File: src/rtl/rem_line_packer.sv
// rtl/rem_line_packer.sv - packs commands and a byte stream into 512-bit matcher lines
// Optional feature macro: REM_PACK_LENCHK_EN (byte_last length checking, err_len reporting).
module rem_line_packer #(
    parameter logic [7:0] PAD_CHAR   = 8'h00,
    parameter int         LINE_BYTES = 64
) (
    input  logic                      clk,
    input  logic                      rst,
    input  logic                      cmd_valid,
    output logic                      cmd_ready,
    input  logic                      cmd_is_conf,
    input  logic [511:0]              cmd_config,
    input  logic [15:0]               cmd_length,
    input  logic                      byte_valid,
    output logic                      byte_ready,
    input  logic [7:0]                byte_data,
    input  logic                      byte_last,
    output logic                      out_valid,
    output logic [LINE_BYTES*8-1:0]   out_data,
    input  logic                      out_ready,
    output logic                      busy,
    output logic                      err_len
);

    localparam int LW = LINE_BYTES * 8;

    typedef enum logic [2:0] {
        IDLE,
        FILL,
        EMIT,
        EMIT_LAST,
        DRAIN
    } state_t;

    state_t          r_state;
    logic [LW-1:0]   r_line;
    logic [5:0]      r_ptr;
    logic [15:0]     r_rem;
    logic            r_err;
    logic [LW-1:0]   w_pad_line;

    assign w_pad_line = {LINE_BYTES{PAD_CHAR}};

`ifdef REM_PACK_LENCHK_EN
    // Set when the commanded length ran out before byte_last; the tail is drained after the final line.
    logic            r_drain;
`else
    logic            w_unused;
    assign w_unused = byte_last;
`endif

    always_ff @(posedge clk) begin
        if (!rst) begin
            r_state <= IDLE;
            r_line  <= '0;
            r_ptr   <= '0;
            r_rem   <= '0;
            r_err   <= 1'b0;
`ifdef REM_PACK_LENCHK_EN
            r_drain <= 1'b0;
`endif
        end else begin
            r_err <= 1'b0;
            case (r_state)
                IDLE: begin
                    if (cmd_valid) begin
                        if (cmd_is_conf) begin
                            r_line  <= cmd_config;
                            r_state <= EMIT_LAST;
                        end else if (cmd_length == 16'd0) begin
                            r_line  <= {w_pad_line[LW-1:16], 16'h0000};
                            r_state <= EMIT_LAST;
                        end else begin
                            // Header counts itself so the matcher's line count equals lines emitted.
                            r_line  <= {w_pad_line[LW-1:16], cmd_length + 16'd2};
                            r_ptr   <= 6'd2;
                            r_rem   <= cmd_length;
                            r_state <= FILL;
                        end
                    end
                end
                FILL: begin
                    if (byte_valid) begin
                        r_line[{r_ptr, 3'b000} +: 8] <= byte_data;
                        r_ptr <= r_ptr + 6'd1;
                        r_rem <= r_rem - 16'd1;
`ifdef REM_PACK_LENCHK_EN
                        if (byte_last && r_rem != 16'd1) begin
                            r_state <= EMIT_LAST;
                            r_err   <= 1'b1;
                        end else if (r_rem == 16'd1) begin
                            r_state <= EMIT_LAST;
                            r_drain <= !byte_last;
                        end else if (r_ptr == 6'd63) begin
                            r_state <= EMIT;
                        end
`else
                        if (r_rem == 16'd1) begin
                            r_state <= EMIT_LAST;
                        end else if (r_ptr == 6'd63) begin
                            r_state <= EMIT;
                        end
`endif
                    end
                end
                EMIT: begin
                    if (out_ready) begin
                        r_line  <= w_pad_line;
                        r_ptr   <= 6'd0;
                        r_state <= FILL;
                    end
                end
                EMIT_LAST: begin
                    if (out_ready) begin
`ifdef REM_PACK_LENCHK_EN
                        r_state <= r_drain ? DRAIN : IDLE;
                        r_drain <= 1'b0;
`else
                        r_state <= IDLE;
`endif
                    end
                end
`ifdef REM_PACK_LENCHK_EN
                DRAIN: begin
                    if (byte_valid && byte_last) begin
                        r_err   <= 1'b1;
                        r_state <= IDLE;
                    end
                end
`endif
                default: r_state <= IDLE;
            endcase
        end
    end

    assign cmd_ready  = rst && (r_state == IDLE);
`ifdef REM_PACK_LENCHK_EN
    assign byte_ready = rst && (r_state == FILL || r_state == DRAIN);
`else
    assign byte_ready = rst && (r_state == FILL);
`endif
    assign out_valid  = rst && (r_state == EMIT || r_state == EMIT_LAST);
    assign out_data   = r_line;
    assign busy       = (r_state != IDLE);
    assign err_len    = r_err;

endmodule
File: config.mk
export PLATFORM = ihp-sg13g2
export DESIGN_NAME = rem_line_packer
export DESIGN_NICKNAME = d
export VERILOG_FILES = /design/src/rtl/rem_line_packer.sv
export SDC_FILE = /design/constraint.sdc
export NUM_CORES = 2
export LEC_CHECK = 0
export BUFFER_PORTS_ARGS = -buffer_cell sg13g2_buf_1
export CELL_PAD_IN_SITES_DETAIL_PLACEMENT = 1
export CELL_PAD_IN_SITES_GLOBAL_PLACEMENT = 1
export CORE_MARGIN = 18
export CORE_UTILIZATION = 40
export DETAILED_ROUTE_END_ITERATION = 7
export PLACE_DENSITY = 0.82
export SLEW_MARGIN = 20
export SYNTH_ARGS = -nofsm -noshare
export SYNTH_HDL_FRONTEND = slang
export SYNTH_SLANG_ARGS = --single-unit
File: constraint.sdc
create_clock -name clk -period 1.5 [get_ports clk]
set_input_delay 0 -clock clk [delete_from_list [all_inputs] [get_ports clk]]
set_output_delay 0 -clock clk [all_outputs]
set_load 0.02 [all_outputs]
Word level (Yosys, flattened, before mapping)
Cells that the tools add are included.

Register bits after elaboration: 537. Input port bits: 543. Output and inout bits: 517. Word-level logic and storage cells: 62.

$add $sub $neg: 4. Equal/unequal tests: 12. Shifts and indexed selects: 2. Multiplexer cells: 27. Reduce and logical (&&, ||, !) cells: 13.

Operators with widths (count): 2-to-1 mux 512 bit (4); case mux 512 bit (3 select lines) (1); bitwise mux 512 bit (1); variable shift 8 x 11 -> 512 bit, first input constant (1); indexed part select 8 x 11 -> 512 bit (1); 2-to-1 mux 16 bit (5); case mux 16 bit (2 select lines) (1); 2-to-1 mux 6 bit (5); 2-to-1 mux 3 bit (6); case mux 6 bit (3 select lines) (1); adder 16 x 2 -> 16 bit, second input constant (1); == test 16 x 1 -> 1 bit, second input constant (1); logical NOT 16 bit (1); subtractor 16 x 1 -> 16 bit, second input constant (1); != test 2 bit, second input constant (6); case mux 3 bit (4 select lines) (1); negation 9 -> 11 bit (1); AND reduction 5 bit (2); adder 6 x 1 -> 6 bit, second input constant (1); == test 3 x 2 -> 1 bit, second input constant (2); == test 6 bit, second input constant (1); AND reduction 6 bit (1); nonzero test 3 bit (2); 2-to-1 mux 2 bit (2); other kinds (7) (9).

Depth between registers and ports, before layout
Depth after elaboration: 5. Mapped depth: 11.

Least setup slack after synthesis
OpenSTA, ideal clock, no wires.

Kind: flip-flop to flip-flop. From: register r_state[0]. To: register r_line[256], in the netlist out_data[256]. Library setup time: 0.119 ns. Arrival: 1.172 ns. Required time: 1.381 ns. Setup slack: 0.209 ns. Cell stages (with the launch flop): 12. Path buffers: 6. Cell sequence: dfrbpq_1 buf_4 mux2_1 buf_4 mux2_1 buf_8 nand2_1 buf_4 buf_8 buf_2 nor2_1 a21o_1.

Cells in the longest elaborated chain, start to end: 3. Elaborated cells on any way between the ends: 9.

Ends and longest elaborated chain: start: declaration (RTL line 35) `state_t r_state;`; start signal: assignment (RTL line 54) `r_state <= IDLE;`; start signal: assignment (RTL line 69) `r_state <= EMIT_LAST;`; start signal: assignment (RTL line 72) `r_state <= EMIT_LAST;`; == test 3 x 2 -> 1 bit, or another cell as far along (RTL line 64) `case (r_state)`; != test 2 bit (no line) or nonzero test 3 bit (tied branches); AND reduction 4 bit (no line); end signal: assignment (RTL line 68) `r_line <= cmd_config;`; end signal: assignment (RTL line 71) `r_line <= {w_pad_line[LW-1:16], 16'h0000};`; end signal: assignment (RTL line 75) `r_line <= {w_pad_line[LW-1:16], cmd_length + 16'd2};`; end: declaration (RTL line 36) `logic [LW-1:0] r_line;`.

Several ways; a longest one is shown, not always the timed one. A chain may end at the register's enable or synchronous reset.

Worst setup path after layout
From: input cmd_length[13]. To: register r_ptr[2].

Cells in the longest elaborated chain, start to end: 3.

Ends and longest elaborated chain: start: declaration (RTL line 13) `input logic [15:0] cmd_length,`; logical NOT 16 bit (RTL line 70) `end else if (cmd_length == 16'd0) begin`; != test 2 bit (no line); AND reduction 6 bit (no line); end signal: assignment (RTL line 85) `r_ptr <= r_ptr + 6'd1;`; end: declaration (RTL line 37) `logic [5:0] r_ptr;`.

No other way between the ends.

==> flow_metrics.env <==
export IMPL_status="complete, but fails checks"
export IMPL_violations="fanout limit, setup timing"
export IMPL_pre_cts_ws_ns=-0.230
export IMPL_vias=43000
export IMPL_hold_depth=4
export IMPL_synth_simple_area_share_pct=16.6
export IMPL_worst_slack_ns=-0.148
export IMPL_place_gp_congestion=0.647
export IMPL_synth_cell_type_count=37
export IMPL_critical_path_class="primary input to flip-flop"
export IMPL_drt_initial_drc_count=5710
export IMPL_maxCapViolations=0
export IMPL_cts_root_buf="buf_16"
export IMPL_grt_total_usage_pct=21.9
export IMPL_wl_metal3_um=118000
export IMPL_min_period_over_period_pct=110
export IMPL_final_cells=5938
export IMPL_startpoint="cmd_length[13]"
export IMPL_synth_compound_area_share_pct=24.1
export IMPL_hpwl_um=185000
export IMPL_powerDensity_mw_per_mm2=735
export IMPL_cts_sinks=536
export IMPL_synth_comb_area_leader="compound AO/OA/AOI/OAI gates"
export IMPL_setup_viol_count_final=126
export IMPL_start_util_pct=40.3
export IMPL_n_fill_cell=8735
export IMPL_reg2reg_depth=10
export IMPL_antenna_left=0
export IMPL_endpoint_kind="flip-flop"
export IMPL_cts_tree="done"
export IMPL_r2r_slack_ns=-0.13
export IMPL_cts_made_buffers=84
export IMPL_core_area_sq_mm=0.132
export IMPL_die_area_sq_mm=0.161
export IMPL_dpl_cell_count=5208
export IMPL_arrival_ns=1.80
export IMPL_io_pins=1060
export IMPL_clkSlewWorstSetupHoldPaths_ns=0.03
export IMPL_muxShareOfSynthArea_pct=0.204
export IMPL_io_buffer_count=1057
export IMPL_cp_start_kind="primary input"
export IMPL_irDropWorstVdd_v=0.0196
export IMPL_syn_area_per_cell_sq_um=15.8
export IMPL_die_w_um=401
export IMPL_ys_warn_count=1
export IMPL_r2r_start="r_state[0]"
export IMPL_rsz0062_at_grt="true"
export IMPL_hold_viol_final=0
export IMPL_tightest_slew_ns=0.375
export IMPL_final_max_slew_violation_count=0
export IMPL_wl_metal2_um=135000
export IMPL_critPathMaxFanout=5
export IMPL_fin_skew_ns=0.0122
export IMPL_clockBufferDepth=3
export IMPL_relSlewSlack_pct=85.1
export IMPL_grt_pass1_wl_um=382000
export IMPL_cp_required_ns=1.65
export IMPL_hold_class="primary input to flip-flop"
export IMPL_hold_path_end="r_state[1]"
export IMPL_grt_pass1_vias=39400
export IMPL_wl_metal4_um=49200
export IMPL_synthCells=3385
export IMPL_p_leak_nw=3040
export IMPL_drc=0
export IMPL_die_h_um=401
export IMPL_synth_xor_area_share_pct=0.463
export IMPL_setup_tns_ns=-4.65
export IMPL_ys_seq_elements=536
export IMPL_drt_first_pass_iters=5
export IMPL_rows=96
export IMPL_hold_slack_ns=0.0865
export IMPL_grt_ovfl_total=0
export IMPL_drt_wl_total_um=305000
export IMPL_taps=0
export IMPL_vias_per_cell=7.24
export IMPL_min_from="rst"
export IMPL_syn_area_sq_mm=0.0533
export IMPL_h_tree_depth=4
export IMPL_grt_max_degree=17
export IMPL_p_total_mw=61.8
export IMPL_antenna_found_initial=2
export IMPL_r2r_end="out_data[171]"
export IMPL_clkLatencyLatePin_ns=0.35
export IMPL_detail_route_wl_per_cell_um=51.3
export IMPL_fin_crit_ns=1.65
export IMPL_fanout_violations=1
export IMPL_seq_area_frac_synth_pct=49.2
export IMPL_drive_above_1_share_pct=11.9
export IMPL_clock_fmax_ghz=0.607
export IMPL_syn_to_final_growth_pct=57.6
export IMPL_nets=6468
## cell type report
cell class / instances / area [sq um] / share of cell area [%]
Antenna cell: 2 / 10.9 / 0.0129
Clock buffer: 97 / 4400 / 5.23
Inverter: 83 / 454 / 0.539
Multi-Input combinational cell: 2306 / 22700 / 27.0
Sequential cell: 536 / 26300 / 31.2
Tie cell: 537 / 3900 / 4.63
Timing Repair Buffer: 2377 / 26300 / 31.3
## through the flow
stage | util (%) | cell area [sq um]
final | 63.5 | 84100
after global routing | 63.5 | 84100
after CTS | 61.3 | 81200
after detailed placement | 51.2 | 67800
after global placement | 51.2 | 67800
after floorplan | - | 57200
## synthesized netlist by cell type (all sizes together)
| cell type | count | area share [%] |
|---|---|---|
| mux2 | 6 | 0.20 |
| a21o | 228 | 5.4 |
| or4 | 5 | 0.14 |
| nor3 | 52 | 0.91 |
| buf | 458 | 8.5 |
| nand3 | 200 | 3.4 |
| a22oi | 250 | 5.1 |
| a221oi | 87 | 2.4 |
| tielo | 1 | 0.014 |
| inv | 83 | 0.85 |
| tiehi | 1 | 0.014 |
| or3 | 10 | 0.24 |
| dfrbpq | 536 | 49 |
| nor4 | 33 | 0.76 |
| nand2 | 488 | 6.6 |
| nand4 | 50 | 1.0 |
| nand3b | 7 | 0.17 |
| or2 | 12 | 0.20 |
| nor2b | 9 | 0.15 |
| a21oi | 265 | 4.5 |
| o21ai | 392 | 6.7 |
| and3 | 4 | 0.095 |
| xor2 | 5 | 0.14 |
| and4 | 6 | 0.16 |
| nand2b | 16 | 0.27 |
| xnor2 | 12 | 0.33 |
| nor2 | 132 | 1.8 |
| and2 | 37 | 0.63 |
## state kept, by name, indices dropped and copies added (netlist names)
register and count:
r_state 2, r_ptr 6, out_data 512, r_rem 16
## routing by layer
layer | global-route usage [%] | up-vias | part of all wire [%]
Metal1 | - | 16900 | -
Metal2 | 52.4 | 21200 | 44
Metal3 | 31.3 | 4535 | 39
Metal4 | 6.39 | 318 | 16
Metal5 | 0.326 | - | 1.1
## report_power, final
| part | internal, mW | switching [mW] |
|---|---|---|
| logic | 8.43 | 13.8 |
| clock network | 9.40 | 5.50 |
| registers | 23.1 | 1.59 |
## worst max path at each step
stage / end / slack (ns) / depth (start not counted)
6_report: r_ptr[2] / -0.15 / 7
5_1_grt: out_data[44] / -0.23 / 11
4_1_cts: out_data[258] / -0.003 / 9
3_5_place_dp: out_data[258] / -0.23 / 7
3_3_place_gp: out_data[258] / -0.22 / 7
2_1_floorplan: out_data[256] / 0.21 / 11
## logic make-up after synthesis
kind of cell    count (synthesis)
compound gates               1222
other cells                     2
flops                         536
xor+xnor                       17
mux                             6
buf+inv                       541
simple gates                 1061
## timing repair
| item | CTS | global route |
|---|---|---|
| hold endpoints to repair | 524 | 0 |
| gates cloned | 0 | 0 |
| gates resized for setup | 57 | 377 |
| pin swaps | 12 | 148 |
| setup buffers | 17 | 93 |
| hold buffers | 528 | 0 |
| endpoints found under the setup margin | 349 | 497 |
## worst max-delay path, stage by stage
cell	delay [ns]
dlygate4sd3_1	0.38
buf_1	0.13
nor4_1	0.29
nand4_1	0.29
nand2_1	0.26
a21oi_2	0.17
a221oi_1	0.29
## cells in the final DEF, fill, tap and decap left out, types with 112 or more instances in the layout
cell type	count
buf_2	166
dfrbpq_1	528
buf_8	154
a22oi_1	250
buf_1	1389
a21oi_1	227
o21ai_1	392
buf_4	125
tiehi	536
buf_16	112
nand3_1	200
a21o_1	226
nand2_1	476
dlygate4sd3_1	528
Power figures use the tool's default switching activity.
